## src/rtl/jtag_dr_pkg.sv

```systemverilog
// jtag_dr_pkg: shared IR codes and handshake state encoding for the virtual JTAG DR engine
package jtag_dr_pkg;
  localparam logic [1:0] IR_BYPASS = 2'b00;
  localparam logic [1:0] IR_ADDR   = 2'b01;
  localparam logic [1:0] IR_WRITE  = 2'b10;
  localparam logic [1:0] IR_READ   = 2'b11;
  typedef enum logic [1:0] {
    HS_IDLE  = 2'b00,
    HS_REQ   = 2'b01,
    HS_ACKLO = 2'b10
  } hs_state_t;
endpackage

```

## src/rtl/jtag_dr_engine_if.sv

```systemverilog
// jtag_dr_engine_if: four-phase bus port between the DR engine (master) and the CDC block (slave)
interface jtag_dr_engine_if #(parameter int W = 32);
  logic         bus_req;
  logic         bus_we;
  logic [W-1:0] bus_addr;
  logic [W-1:0] bus_wdata;
  logic         bus_ack;
  logic [W-1:0] bus_rdata;
  modport master (output bus_req, bus_we, bus_addr, bus_wdata, input bus_ack, bus_rdata);
  modport slave  (input bus_req, bus_we, bus_addr, bus_wdata, output bus_ack, bus_rdata);
endinterface

```

## src/rtl/jtag_req_hs.sv

```systemverilog
// jtag_req_hs: four-phase request/acknowledge FSM; done/done_rd strobe on the edge that accepts ack
module jtag_req_hs
  import jtag_dr_pkg::*;
(
  input  logic clk,
  input  logic rst_n,
  input  logic start,
  input  logic we,
  input  logic bus_ack,
  output logic bus_req,
  output logic busy,
  output logic done,
  output logic done_rd
);
  hs_state_t state;
  logic      we_q;
  always_ff @(posedge clk or negedge rst_n) begin
    if (!rst_n) begin
      state   <= HS_IDLE;
      bus_req <= 1'b0;
      busy    <= 1'b0;
      we_q    <= 1'b0;
    end else begin
      unique case (state)
        HS_IDLE: if (start) begin
          state   <= HS_REQ;
          bus_req <= 1'b1;
          busy    <= 1'b1;
          we_q    <= we;
        end
        HS_REQ: if (bus_ack) begin
          state   <= HS_ACKLO;
          bus_req <= 1'b0;
        end
        HS_ACKLO: if (!bus_ack) begin
          state <= HS_IDLE;
          busy  <= 1'b0;
        end
        default: begin
          state   <= HS_IDLE;
          bus_req <= 1'b0;
          busy    <= 1'b0;
        end
      endcase
    end
  end
  assign done    = (state == HS_REQ) && bus_ack;
  assign done_rd = done && !we_q;
endmodule

```

## src/rtl/jtag_dr_engine.sv

```systemverilog
// jtag_dr_engine: virtual JTAG user-side DR chains turning update-DR into single bus transactions
// Optional JTAG_AUTOINC_EN: bus_addr advances by ADDR_STEP after each completed transaction.
module jtag_dr_engine
  import jtag_dr_pkg::*;
#(
  parameter int W         = 32,
  parameter int ADDR_STEP = 4
) (
  input  logic                    clk,
  input  logic                    rst_n,
  input  logic                    tdi,
  output logic                    tdo,
  input  logic [1:0]              ir_in,
  output logic [1:0]              ir_out,
  input  logic                    vs_cdr,
  input  logic                    vs_sdr,
  input  logic                    vs_udr,
  input  logic                    vs_uir,
  jtag_dr_engine_if.master        bus
);
`ifdef JTAG_AUTOINC_EN
  localparam logic AUTOINC = 1'b1;
`else
  localparam logic AUTOINC = 1'b0;
`endif
  logic [W-1:0] shreg;
  logic [W-1:0] rdata_q;
  logic         bypass;
  logic         overrun;
  logic         busy;
  logic         done;
  logic         done_rd;
  logic         start;
  logic         unused_ok;
  // ir_out is driven continuously, so update-IR needs no action of its own
  assign unused_ok = vs_uir;
  assign start     = vs_udr && ir_in[1];
  assign tdo       = (ir_in == IR_BYPASS) ? bypass : shreg[0];
  assign ir_out    = {busy, overrun};
  jtag_req_hs u_hs (
    .clk     (clk),
    .rst_n   (rst_n),
    .start   (start),
    .we      (ir_in == IR_WRITE),
    .bus_ack (bus.bus_ack),
    .bus_req (bus.bus_req),
    .busy    (busy),
    .done    (done),
    .done_rd (done_rd)
  );
  always_ff @(posedge clk or negedge rst_n) begin
    if (!rst_n) begin
      shreg         <= '0;
      bypass        <= 1'b0;
      rdata_q       <= '0;
      overrun       <= 1'b0;
      bus.bus_we    <= 1'b0;
      bus.bus_addr  <= '0;
      bus.bus_wdata <= '0;
    end else begin
      if (vs_cdr)
        shreg <= (ir_in == IR_ADDR)  ? bus.bus_addr  :
                 (ir_in == IR_WRITE) ? bus.bus_wdata :
                 (ir_in == IR_READ)  ? rdata_q       : shreg;
      if (vs_cdr && ir_in == IR_BYPASS)
        bypass <= 1'b0;
      if (vs_sdr) begin
        shreg  <= {tdi, shreg[W-1:1]};
        bypass <= tdi;
      end
      // any non-bypass update landing while busy is dropped and flagged
      if (vs_udr && ir_in != IR_BYPASS)
        overrun <= busy ? 1'b1 : (ir_in == IR_ADDR) ? 1'b0 : overrun;
      if (vs_udr && !busy && ir_in == IR_ADDR)
        bus.bus_addr <= shreg;
      else if (AUTOINC && done)
        bus.bus_addr <= bus.bus_addr + W'(ADDR_STEP);
      if (vs_udr && !busy && ir_in == IR_WRITE)
        bus.bus_wdata <= shreg;
      if (start && !busy)
        bus.bus_we <= (ir_in == IR_WRITE);
      if (done_rd)
        rdata_q <= bus.bus_rdata;
    end
  end
endmodule

```

## src/flat_wrapper.sv

```systemverilog
// flat-port wrapper written by rule: the top's interface ports become plain ports
module jtag_dr_engine_flat import jtag_dr_pkg::*;
#(
  parameter int W         = 32,
  parameter int ADDR_STEP = 4
)
  (clk, rst_n, tdi, tdo, ir_in, ir_out, vs_cdr, vs_sdr, vs_udr, vs_uir, bus_bus_req, bus_bus_we, bus_bus_addr, bus_bus_wdata, bus_bus_ack, bus_bus_rdata);
  jtag_dr_engine_if #(.W(W)) bus_i ();
  input  logic clk;
  input  logic rst_n;
  input  logic tdi;
  output logic tdo;
  input  logic [1:0] ir_in;
  output logic [1:0] ir_out;
  input  logic vs_cdr;
  input  logic vs_sdr;
  input  logic vs_udr;
  input  logic vs_uir;
  output wire logic [$bits(bus_i.bus_req)-1:0] bus_bus_req;
  output wire logic [$bits(bus_i.bus_we)-1:0] bus_bus_we;
  output wire logic [$bits(bus_i.bus_addr)-1:0] bus_bus_addr;
  output wire logic [$bits(bus_i.bus_wdata)-1:0] bus_bus_wdata;
  input wire logic [$bits(bus_i.bus_ack)-1:0] bus_bus_ack;
  input wire logic [$bits(bus_i.bus_rdata)-1:0] bus_bus_rdata;
  assign bus_bus_req = bus_i.bus_req;
  assign bus_bus_we = bus_i.bus_we;
  assign bus_bus_addr = bus_i.bus_addr;
  assign bus_bus_wdata = bus_i.bus_wdata;
  assign bus_i.bus_ack = bus_bus_ack;
  assign bus_i.bus_rdata = bus_bus_rdata;
  jtag_dr_engine #(.W(W), .ADDR_STEP(ADDR_STEP)) u_core (.clk(clk), .rst_n(rst_n), .tdi(tdi), .tdo(tdo), .ir_in(ir_in), .ir_out(ir_out), .vs_cdr(vs_cdr), .vs_sdr(vs_sdr), .vs_udr(vs_udr), .vs_uir(vs_uir), .bus(bus_i));
endmodule
```

## config.mk

```make
export PLATFORM = ihp-sg13g2
export DESIGN_NAME = jtag_dr_engine_flat
export DESIGN_NICKNAME = d
export VERILOG_FILES = /design/src/rtl/jtag_dr_pkg.sv /design/src/rtl/jtag_dr_engine_if.sv /design/src/rtl/jtag_req_hs.sv /design/src/rtl/jtag_dr_engine.sv /design/src/flat_wrapper.sv
export SDC_FILE = /design/constraint.sdc
export NUM_CORES = 1
export LEC_CHECK = 0
export BUFFER_PORTS_ARGS = -buffer_cell sg13g2_buf_2
export CELL_PAD_IN_SITES_DETAIL_PLACEMENT = 2
export CELL_PAD_IN_SITES_GLOBAL_PLACEMENT = 2
export CORE_UTILIZATION = 39
export CTS_BUF_LIST = sg13g2_buf_16
export DETAILED_ROUTE_END_ITERATION = 7
export PLACE_DENSITY = 0.81
export SETUP_SLACK_MARGIN = 0.1
export SYNTH_ARGS = -nofsm -noshare
export SYNTH_HDL_FRONTEND = slang
export SYNTH_HIERARCHICAL = 1
export SYNTH_SLANG_ARGS = --single-unit
```

## constraint.sdc

```tcl
create_clock -name clk -period 2.2 [get_ports clk]
set_input_delay 0.44 -clock clk [delete_from_list [all_inputs] [get_ports clk]]
set_output_delay 0.44 -clock clk [all_outputs]
set_load 0.01 [all_outputs]
```

==> metrics.md, run 1 <==
| Metric | Value |
|---|---|
| Status | finished, violations left |
| Failing checks | fanout limit |
| CP max stage cell | mux2_1 |
| Final min period | around 1.6 ns |
| Worst Path Max Fanout | 8 |
| Dominant cells by area after synthesis | dfrbpq_1 57%, mux2_1 16%, mux2_2 5.2%, buf_16 4.7%, a22oi_1 3.1% |
| Detailed-placement wirelength estimate | 17860 um |
| YS warnings | 5 |
| CTS Hold Bufs | 0 |
| Seq cells post-synth | around 140 |
| Largest net degree at the start of global routing | 17 |
| Core box area | a little under 30000 um2 |
| Placement row count | 45 |
| Max clock buf depth | 3 |
| Setup-failing EPs final | 0 |
| DR pass1 iterations | 4 |
| Leakage power | between 1000 and 1500 nW |
| Startpoint types | input pin |
| Vias in the first global route | a little under 5000 |
| Fin. Hold Viols | 0 |
| Final worst setup slack | 0.6027 ns |
| CTS tree | done |
| Peak Freq | around 630 MHz |
| Congestion Overflow GR | 0 |
| Pwr dens | 745.7 nW/um2 |
| Area Overhead vs Synth | 24.48% |
| Worst Max-Slew Pin Slew | between 0.4 and 0.5 ns |
| Mux contribution to synthesized area | between 20 and 25% |
| Die area | around 43000 um2 |
| Top delay family on crit path | buffers and inverters |
| Pins over their fanout limit | 1 |
| Post-Route Utilization | around 49% |
| Initial Util | around 40% |
| Critical setup path kind | in -> out |
| Hold path cells | 2 |
| Chip height | between 200 and 250 um |
| Critical-path cell list | buf_2 -> buf_1 -> nor2_1 -> mux2_1 -> buf_2 |
| Post-synth cell types | 25 |
| Max-slew violations | 0 |
| Depth of the CTS H-tree | 5 |
| TritonCTS buffer count | 49 |
| First-pass GRT wire length | 39250 um |
| Yosys top cell area share | between 50% and 60% |
| Clock slew at reported path FFs | approximately 0.02 ns |
| Hold EP | u_core/u_hs/bus_req$_DFFE_PN0P_ |
| Port Buffer Count | roughly 110 |
| GPL Wtd Cong | slightly above 0.5 |
| Mapped Cells | roughly 470 |
| XOR/XNOR share of the synthesized area | less than 1% |
| Syn Std Cell Area | ~12000 um2 |
| Slew HR | a little over four fifths |
| Ant. Diodes | 0 |
| CTS resizes | 0 |
| Post-route ant nets | 0 |
| Mapped Avg Cell Area | 24.60 um2 |
| Max Cap Viol | 0 |
| Post-CTS Setup Bufs | 0 |
| FF-to-FF End | u_core/rdata_q[25]$_DFFE_PN0P_ |
| Initial antenna violation count | 0 |
| Remaining DRCs | 0 |
| Fin nets | a little over 700 |
| Compound-Gate Fraction of Synth Area | approximately 4.1% |
| CTS Sinks | roughly 140 |
| Most common cell after layout, fill and taps aside | dfrbpq_1 |
| Worst Setup SP | ir_in[0] |
| Buf/Inv on CP | 3 |
| Total number of vias | ~4300 |
| Sequential element share of the synthesized area | between 50% and 60% |
| RSZ-0062 raised after global routing | false |
| R2R setup slack | approximately 0.64 ns |
| Cell repeated most along the worst path | buf_2 |
| CP arrival | roughly 1.2 ns |
| Gr usage total | around 8.2% |
| FF-to-FF path depth | 5 |
| Max stage delay on crit path | approximately 0.20 ns |
| DP Worst Slack | about 0.42 ns |
| Period Utilization, post-route | 72.60% |
| Crit end category | output port |
| Root Driver | buf_16 |
| Hold Crit Class | reg -> reg |
| Post-synthesis simple-gate area fraction | about a tenth |
| Synth area leader | dfrbpq_1 |
| Fin Clk Skew | ~0.016 ns |
| VDD IR-drop max | between 10 and 15 mV |
| Final setup TNS | 0 ns |
| Initial DRC Count | ~220 |
| Worst hold margin | approximately 0.30 ns |
| Final wirelength | 25570 um |
| Syn Nets | just over 500 |
| Tap Count | 0 |
| Largest family of logic cells by synthesized area | multiplexers |
| Min-delay src | u_core/u_hs/bus_req$_DFFE_PN0P_ |
| Ratio of cells with drive above 1 in the final layout | between 30 and 40% |
| Io pins | approximately 110 |
| Post-DR wirelength/cell | ~38 um |
| Worst skew pair latency | between 0.2 and 0.3 ns |
| DR vias/cell | approximately 6.4 |
| Reg-to-Reg Start | u_core/u_hs/state[0]$_DFFE_PN0P_ |
| DIE WIDTH | 207.6 um |
| Required time of the critical path | ~1.8 ns |
| Commonest cells after routing, fill and taps aside | 136 x dfrbpq_1, 119 x buf_2, 100 x mux2_1, 54 x buf_1, 49 x buf_16 |
layout make-up:
cell class                 instances  area [um2]
sequential                       136        6662
clock buffer                      49        2223
timing repair buffer             174        1486
fill                            1661       14770
clock inverter                     8       43.55
multi-input combinational        298        4012
inverter                           3       29.03
layer usage:
layer / wire length, um / up-vias / GRT usage, %
Metal2: 14730 / 2070 / 21.40
Metal3: 10630 / 29 / 12.15
Metal5: 16 / - / 0
Metal1: - / 2165 / -
Metal4: 196 / 2 / 0.07228
cells in the mapped netlist, drive strengths merged:
cell    instances
mux2          130
a22oi          33
nor2            5
a21o            1
dfrbpq        136
and2            6
xor2            1
nand2          66
inv             3
nor2b          10
o21ai           7
nand3          31
buf            35
nand2b          4
a21oi           4
registers in the layout (all words and copies together) (netlist names):
register / count
u_core/bus.bus_addr: 32
u_core/bus.bus_wdata: 32
u_core/bus.bus_we: 1
u_core/bypass: 1
u_core/overrun: 1
u_core/rdata_q: 32
u_core/shreg: 32
u_core/u_hs/bus_req: 1
u_core/u_hs/busy: 1
u_core/u_hs/state: 2
u_core/u_hs/we_q: 1
report_power, final:
part | switching (W) | internal (W)
sequential | 0.000486 | 0.00455
combinational | 0.000574 | 0.000837
clock | 0.00110 | 0.00323
metrics by stage:
step / instances / total power, W / cell area, um2
floorplan: 472 / 0.005847 / 11610
global placement: 611 / 0.006351 / 12190
detailed placement: 611 / 0.006451 / 12190
CTS: 668 / 0.01085 / 14460
global route: 668 / 0.01116 / 14460
finish: 668 / 0.01078 / 14460
worst reg2reg max path, delay by kind of cell (launching register included):
kind	cells	stage delay (ns)
buffers and inverters	1	0.34
flip-flops	1	0.26
multiplexers	1	0.23
AND/OR/NAND/NOR	3	0.61
worst max-delay path by stage:
stage                                               to  depth (start not counted)
after floorplan                                    tdo                          4
after global placement    u_core/shreg[10]$_DFFE_PN0P_                          7
after detailed placement  u_core/shreg[21]$_DFFE_PN0P_                          7
after CTS                                          tdo                          5
after global routing      u_core/shreg[23]$_DFFE_PN0P_                          7
final                                              tdo                          5
kinds of logic after synthesis:
logic type	Yosys count
multiplexers	130
AO/OA/AOI/OAI	45
buffers and inverters	38
XOR/XNOR	1
flip-flops	136
AND/OR/NAND/NOR	122
Power figures use the tool's default switching activity.
==> inputs of run 2 (changes only) <==
--- a/config.mk
+++ b/config.mk
@@ -8,10 +8,10 @@
 export BUFFER_PORTS_ARGS = -buffer_cell sg13g2_buf_2
 export CELL_PAD_IN_SITES_DETAIL_PLACEMENT = 2
 export CELL_PAD_IN_SITES_GLOBAL_PLACEMENT = 2
-export CORE_UTILIZATION = 39
+export CORE_UTILIZATION = 37
 export CTS_BUF_LIST = sg13g2_buf_16
 export DETAILED_ROUTE_END_ITERATION = 7
-export PLACE_DENSITY = 0.81
+export PLACE_DENSITY = 0.8
 export SETUP_SLACK_MARGIN = 0.1
 export SYNTH_ARGS = -nofsm -noshare
 export SYNTH_HDL_FRONTEND = slang
==> constraint.sdc (replaced) <==
create_clock -name clk -period 1.4 [get_ports clk]
set_input_delay 0.28 -clock clk [delete_from_list [all_inputs] [get_ports clk]]
set_output_delay 0.28 -clock clk [all_outputs]
set_load 0.01 [all_outputs]
==> run 2 against run 1 <==
  * The flow still finishes with violations (fanout limit)
  * Critical endpoint is now u_core/rdata_q[10]$_DFFE_PN0P_
  * Clock power rose by 57%
  * Die area rose by 4.5%
  * Cell area rose by 2.9%
  * Combinational power rose by 63%
  * Cell count rose by 1.2%
  * First-iteration DRC count fell by 13%
  * Highest routed layer is now Metal4
==> metrics.md, run 2 (same netlist as run 1, synthesis figures left out) <==
| Metric | Value |
|---|---|
| Final wirelength | 25340 um (-0.92%) |
| Io pins | 111 (unchanged) |
| Total number of vias | 4294 (+0.66%) |
| Crit end category | flip-flop |
| Hold Crit Class | in -> reg |
| Startpoint types | flip-flop |
| DR pass1 iterations | 4 (unchanged) |
| Status | finished, violations left |
| TritonCTS buffer count | 49 (unchanged) |
| Commonest cells after routing, fill and taps aside | 135 x dfrbpq_1, 122 x buf_2, 100 x mux2_1, 49 x buf_16, 37 x nand2_1 |
| Root Driver | buf_16 |
| Max-slew violations | 0 (unchanged) |
| Post-DR wirelength/cell | 37.48 um (-2.1%) |
| Pwr dens | 1144 nW/um2 (+53%) |
| Fin. Hold Viols | 0 (unchanged) |
| Clock slew at reported path FFs | 0.02 ns (about the same) |
| Chip height | 212.2 um (+2.2%) |
| Initial DRC Count | 187 (-13%) |
| Tap Count | 0 (unchanged) |
| Final min period | ~1.2 ns |
| Core box area | 30710 um2 (+5.1%) |
| Gr usage total | 7.705% (-0.46 points) |
| Initial Util | 37.81% (-1.9 points) |
| Metal3 wire length | 10400 um (-2.2%) |
| Port Buffer Count | 109 (unchanged) |
| Post-CTS Setup Bufs | 0 (unchanged) |
| Initial antenna violation count | 0 (unchanged) |
| Ant. Diodes | 0 (unchanged) |
| Worst hold margin | 0.1826 ns (-0.1223 ns) |
| Non-Filler Instances | 676 (+1.2%) |
| Worst Setup SP | u_core/u_hs/state[0]$_DFFE_PN0P_ |
| GPL Wtd Cong | 0.5245 (+3.8%) |
| Largest net degree at the start of global routing | 17 (unchanged) |
| Ratio of cells with drive above 1 in the final layout | 40.09% (+4.5 points) |
| Fin nets | 712 (+1.1%) |
| CTS Sinks | 136 (unchanged) |
| First-pass GRT wire length | 38860 um (-1.0%) |
| Reg-to-Reg Start | u_core/u_hs/state[0]$_DFFE_PN0P_ |
| Failing checks | fanout limit |
| Most common cell after layout, fill and taps aside | dfrbpq_1 |
| Detailed-placement wirelength estimate | 17950 um (+0.51%) |
| Max Cap Viol | 0 (unchanged) |
| Setup-failing EPs final | 0 (unchanged) |
| Required time of the critical path | 1.56 ns (-0.20 ns) |
| Pins over their fanout limit | 1 (unchanged) |
| Die area | 45010 um2 (+4.5%) |
| Post-Route Utilization | 48.45% (-1.0 points) |
| Period Utilization, post-route | 83.54% |
| DP Worst Slack | 0.1311 ns (-0.2894 ns) |
| Worst skew pair latency | 0.29 ns (about the same) |
| Depth of the CTS H-tree | 5 (unchanged) |
| Final worst setup slack | 0.2304 ns (-0.3723 ns) |
| Max clock buf depth | 3 (unchanged) |
| Worst Max-Slew Pin Slew | 0.2371 ns (-0.1767 ns) |
| Remaining DRCs | 0 (unchanged) |
| Slew HR | 90.54% (+7.0 points) |
| RSZ-0062 raised after global routing | false |
| Wire length on Metal4 | 69 um (-65%) |
| Post-route ant nets | 0 (unchanged) |
| Peak Freq | ~860 MHz |
| DR vias/cell | 6.352 (-0.53%) |
| DP Cell Count | 619 (+1.3%) |
| DRT Metal2 WL | 14870 um (+0.94%) |
| DIE WIDTH | 212.2 um (+2.2%) |
| Fillers | 1768 (+6.4%) |
| Placement row count | 46 (+2.2%) |
| Vias in the first global route | 4929 (+0.43%) |
| FF-to-FF End | u_core/rdata_q[10]$_DFFE_PN0P_ |
| Worst setup path end | u_core/rdata_q[10]$_DFFE_PN0P_ |
| Worst Path Max Fanout | 8 (unchanged) |
| CTS Hold Bufs | 0 (unchanged) |
| Congestion Overflow GR | 0 (unchanged) |
| Final setup TNS | 0 ns (unchanged) |
| R2R setup slack | 0.23 ns (-0.41 ns) |
| Critical setup path kind | reg -> reg |
| CP arrival | 1.33 ns (+0.17 ns) |
| Area Overhead vs Synth | 28.16% |
| VDD IR-drop max | 18.71 mV (+78%) |
| Leakage power | 1124 nW (+7.1%) |
| CTS tree | done |
| Fin Clk Skew | 0.004834 ns (-0.01149 ns) |
| FF-to-FF path depth | 6 (+1) |
-- run 2: changes by cell type in the layout (fill, tap and decap cells not counted), sizes merged --
cell  before  now
buf      223  231
-- run 2: through the flow --
step                      power (W)  area, um2
final                       0.01702      14880
after floorplan            0.009188      11610
after detailed placement    0.01023      12600
after CTS                   0.01713      14870
after global placement      0.01008      12600
after global routing        0.01762      14880
-- run 2: per-layer routing --
layer	vias up	share of wire, %	global-route usage (%)
Metal3	10	41	11.31
Metal5	-	0	0
Metal4	0	0.27	0
Metal1	2185	-	-
Metal2	2099	59	20.51
-- run 2: repair_timing --
action                     4_1_cts  5_1_grt
gates resized for setup          1        2
hold endpoints to repair         0        0
setup endpoints to repair        6       10
pin swaps                        0        0
-- run 2: worst min-delay path by stage --
stage	cells after the start	slack, ns	to	from
after floorplan	2	0.27	u_core/overrun$_DFFE_PN0P_	u_core/overrun$_DFFE_PN0P_
after global placement	2	0.29	u_core/u_hs/bus_req$_DFFE_PN0P_	u_core/u_hs/bus_req$_DFFE_PN0P_
after detailed placement	2	0.29	u_core/overrun$_DFFE_PN0P_	u_core/overrun$_DFFE_PN0P_
after CTS	2	0.16	u_core/rdata_q[3]$_DFFE_PN0P_	bus_bus_rdata[3]
after global routing	2	0.15	u_core/rdata_q[7]$_DFFE_PN0P_	bus_bus_rdata[7]
final	2	0.18	u_core/u_hs/state[1]$_DFFE_PN0P_	bus_bus_ack
-- run 2: power breakdown --
part           switching (W)  internal, W
logic               0.000898      0.00140
clock network        0.00173      0.00508
registers           0.000761      0.00715
-- run 2: worst max-delay path, stage by stage, from the launching register on --
cell and delay, ns:
dfrbpq_2 0.22, nor2b_1 0.12, and2_1 0.11, nor2b_2 0.14, buf_4 0.17, buf_8 0.12, mux2_1 0.16
-- run 2: cell type report --
cell class	instances	area [um2]	area share (%)
flip-flops and latches	136	6664	44.78
multi-input cells	298	4015	26.98
clock buffers	49	2223	14.94
repair buffers	182	1907	12.81
clock inverters	8	43.55	0.2926
inverters	3	29.03	0.1951
==> inputs of run 3 (changes only) <==
--- a/config.mk
+++ b/config.mk
@@ -5,13 +5,14 @@
 export SDC_FILE = /design/constraint.sdc
 export NUM_CORES = 1
 export LEC_CHECK = 0
+export ABC_AREA = 1
 export BUFFER_PORTS_ARGS = -buffer_cell sg13g2_buf_2
 export CELL_PAD_IN_SITES_DETAIL_PLACEMENT = 2
 export CELL_PAD_IN_SITES_GLOBAL_PLACEMENT = 2
-export CORE_UTILIZATION = 37
+export CORE_UTILIZATION = 38
 export CTS_BUF_LIST = sg13g2_buf_16
 export DETAILED_ROUTE_END_ITERATION = 7
-export PLACE_DENSITY = 0.8
+export PLACE_DENSITY = 0.85
 export SETUP_SLACK_MARGIN = 0.1
 export SYNTH_ARGS = -nofsm -noshare
 export SYNTH_HDL_FRONTEND = slang
==> constraint.sdc (replaced) <==
create_clock -name clk -period 1.2 [get_ports clk]
set_input_delay 0.24 -clock clk [delete_from_list [all_inputs] [get_ports clk]]
set_output_delay 0.24 -clock clk [all_outputs]
set_load 0.01 [all_outputs]
==> run 3 against run 2 <==
  * The flow still finishes with violations (fanout limit)
  * Via count increased by 27%
  * Core utilization increased by 3.0 points
  * Global-route usage increased by 1.5 points
  * Sequential power increased by 19%
  * Sequential share of layout area decreased by 1.2 points
  * Clock power increased by 17%
  * Total power increased by 21%
  * Clock skew increased by 0.0021 ns
  * Cell count increased by 33%
  * Setup slack got worse by 0.073 ns
  * Critical path type is now in -> out
==> metrics.md, run 3 <==
| Metric | Value |
|---|---|
| Slew HR | 89.54% (-1.0 points) |
| Min-delay src | bus_bus_rdata[22] |
| Post-route ant nets | 0 (unchanged) |
| Syn Std Cell Area | 11650 um2 (+0.36%) |
| Max clock buf depth | 3 (unchanged) |
| DIE WIDTH | 210.1 um (-0.96%) |
| Critical setup path kind | in -> out |
| Max-slew violations | 0 (unchanged) |
| Wire length on Metal4 | 518 um (+650%) |
| Failing checks | fanout limit |
| Clock slew at reported path FFs | 0.02 ns (about the same) |
| Final worst setup slack | 0.1574 ns (-0.07306 ns) |
| DRT Metal2 WL | 17920 um (+20%) |
| Worst Max-Slew Pin Slew | 0.2623 ns (+0.02522 ns) |
| Comb power frac | 15.2% (+1.7 points) |
| Port Buffer Count | 109 (unchanged) |
| YS warnings | 5 (unchanged) |
| Syn Nets | 720 (+40%) |
| Tap Count | 0 (unchanged) |
| Initial DRC Count | 239 (+28%) |
| Fin nets | 933 (+31%) |
| Crit end category | output port |
| CTS Hold Bufs | 0 (unchanged) |
| Metal3 wire length | 11960 um (+15%) |
| Congestion Overflow GR | 0 (unchanged) |
| Hold Crit Class | in -> reg |
| Power Total | 0.02054 W (+21%) |
| Final wirelength | 30400 um (+20%) |
| Internal Power | 0.01589 W (+17%) |
| R2R setup slack | 0.17 ns (-0.06 ns) |
| Detailed-placement wirelength estimate | 21600 um (+20%) |
| Mapped Avg Cell Area | 17.19 um2 (-30%) |
| Initial Util | 39.21% (+1.4 points) |
| Setup-failing EPs final | 0 (unchanged) |
| CTS Sinks | 136 (unchanged) |
| Max Cap Viol | 0 (unchanged) |
| DP Worst Slack | -0.04467 ns (-0.1757 ns) |
| DR pass1 iterations | 4 (unchanged) |
| DR vias/cell | 6.103 (-3.9%) |
| FF-to-FF path depth | 6 (unchanged) |
| Post-DR wirelength/cell | 33.90 um (-9.6%) |
| Required time of the critical path | 0.96 ns (-0.60 ns) |
| Initial antenna violation count | 0 (unchanged) |
| Remaining DRCs | 0 (unchanged) |
| Commonest cells after routing, fill and taps aside | 204 x nand2_1, 136 x dfrbpq_1, 127 x buf_2, 79 x inv_1, 66 x o21ai_1 |
| Placement row count | 45 (-2.2%) |
| Leakage power | 1009 nW (-10%) |
| Worst Path Max Fanout | 6 (-2) |
| Largest net degree at the start of global routing | 17 (unchanged) |
| Vias in the first global route | 6020 (+22%) |
| Most common cell after layout, fill and taps aside | nand2_1 |
| CTS tree | done |
| Startpoint types | input pin |
| Reg-to-Reg Start | u_core/u_hs/state[1]$_DFFE_PN0P_ |
| Chip height | 210.1 um (-0.96%) |
| RSZ-0062 raised after global routing | true |
| Die area | 44150 um2 (-1.9%) |
| Switching power | 0.004648 W (+37%) |
| Status | finished, violations left |
| Core box area | 29720 um2 (-3.2%) |
| FF-to-FF End | u_core/rdata_q[26]$_DFFE_PN0P_ |
| Final min period | 1.043 ns |
| Hold EP | u_core/rdata_q[22]$_DFFE_PN0P_ |
| Peak Freq | roughly 960 MHz |
| Ratio of cells with drive above 1 in the final layout | 25.98% (-14 points) |
| Part of the power in registers | 46.0% (-0.5 points) |
| Root Driver | buf_16 |
| Fin. Hold Viols | 0 (unchanged) |
| Io pins | 111 (unchanged) |
| VDD IR-drop max | 19.69 mV (+5.2%) |
| First-pass GRT wire length | 46190 um (+19%) |
| Clock power frac | 38.8% (-1.2 points) |
| Switching share of power | 22.63% (+2.7 points) |
| Fin Clk Skew | 0.006888 ns (+0.002054 ns) |
| Mapped Cells | 678 (+44%) |
| TritonCTS buffer count | 49 (unchanged) |
| Pins over their fanout limit | 1 (unchanged) |
| Ant. Diodes | 0 (unchanged) |
| Pwr dens | 1344 nW/um2 (+17%) |
| GPL Wtd Cong | 0.5317 (+1.4%) |
| Depth of the CTS H-tree | 5 (unchanged) |
| Area Overhead vs Synth | 31.17% |
| Hold path cells | 2 (unchanged) |
| Worst skew pair latency | 0.29 ns (about the same) |
| Period Utilization, post-route | approximately 87% |
| CP arrival | 0.80 ns (-0.53 ns) |
| Gr usage total | 9.241% (+1.5 points) |
| Total number of vias | 5474 (+27%) |
==> run 3: worst max-delay path by stage <==
stage,startpoint,cells after the start,to,slack [ns]
after floorplan,u_core/u_hs/state[1]$_DFFE_PN0P_,6,u_core/rdata_q[10]$_DFFE_PN0P_,0.24
after global placement,ir_in[0],8,u_core/shreg[1]$_DFFE_PN0P_,0.002
after detailed placement,ir_in[1],7,u_core/shreg[8]$_DFFE_PN0P_,-0.04
after CTS,u_core/shreg[0]$_DFFE_PN0P_,3,tdo,0.10
after global routing,u_core/u_hs/state[1]$_DFFE_PN0P_,6,u_core/rdata_q[24]$_DFFE_PN0P_,0.09
final,ir_in[1],6,tdo,0.16
==> run 3: power by group through the flow <==
stage | clock network, W | logic (W) | registers [W]
after floorplan | 0 | 0.00156 | 0.00931
after global placement | 0 | 0.00287 | 0.00937
after detailed placement | 0 | 0.00302 | 0.00947
after CTS | 0.00803 | 0.00314 | 0.00948
after global routing | 0.00824 | 0.00346 | 0.00964
final | 0.00797 | 0.00311 | 0.00945
==> run 3: cell type report <==
type                    instances  area, um2
flip-flops and latches        136       6662
clock inverters                 8      43.55
fillers                      1814      14430
inverters                      75      419.1
clock buffers                  49       2223
repair buffers                206       1976
multi-input cells             423       3963
==> run 3: stage by stage <==
stage                     cell area [um2]  std cells  util (%)  hold WS [ns]  setup TNS, ns
final                               15290        897     51.43        0.1417              0
after global routing                15290        897     51.43        0.1173              0
after CTS                           15240        895     51.29        0.1144              0
after detailed placement            12950        835     43.56        0.2998        -0.4421
after global placement              12940        834     43.53        0.2798              0
after floorplan                     11650        678         -        0.2662              0
==> run 3: critical path, cell delays in order <==
cell     delay (ns)
buf_2          0.10
nor2_2         0.08
buf_1          0.12
nand2_1        0.06
o21ai_1        0.07
buf_2          0.13
==> run 3: per-layer routing <==
layer / share of wire, % / global-route usage, %
Metal5: 0.023 / 0
Metal3: 39 / 12.97
Metal2: 59 / 25.27
Metal4: 1.7 / 0.1600
==> run 3: what timing repair did <==
action,in CTS,in global routing
setup buffers,3,2
resized for setup,2,6
setup endpoints to repair,24,61
pin swaps,0,1
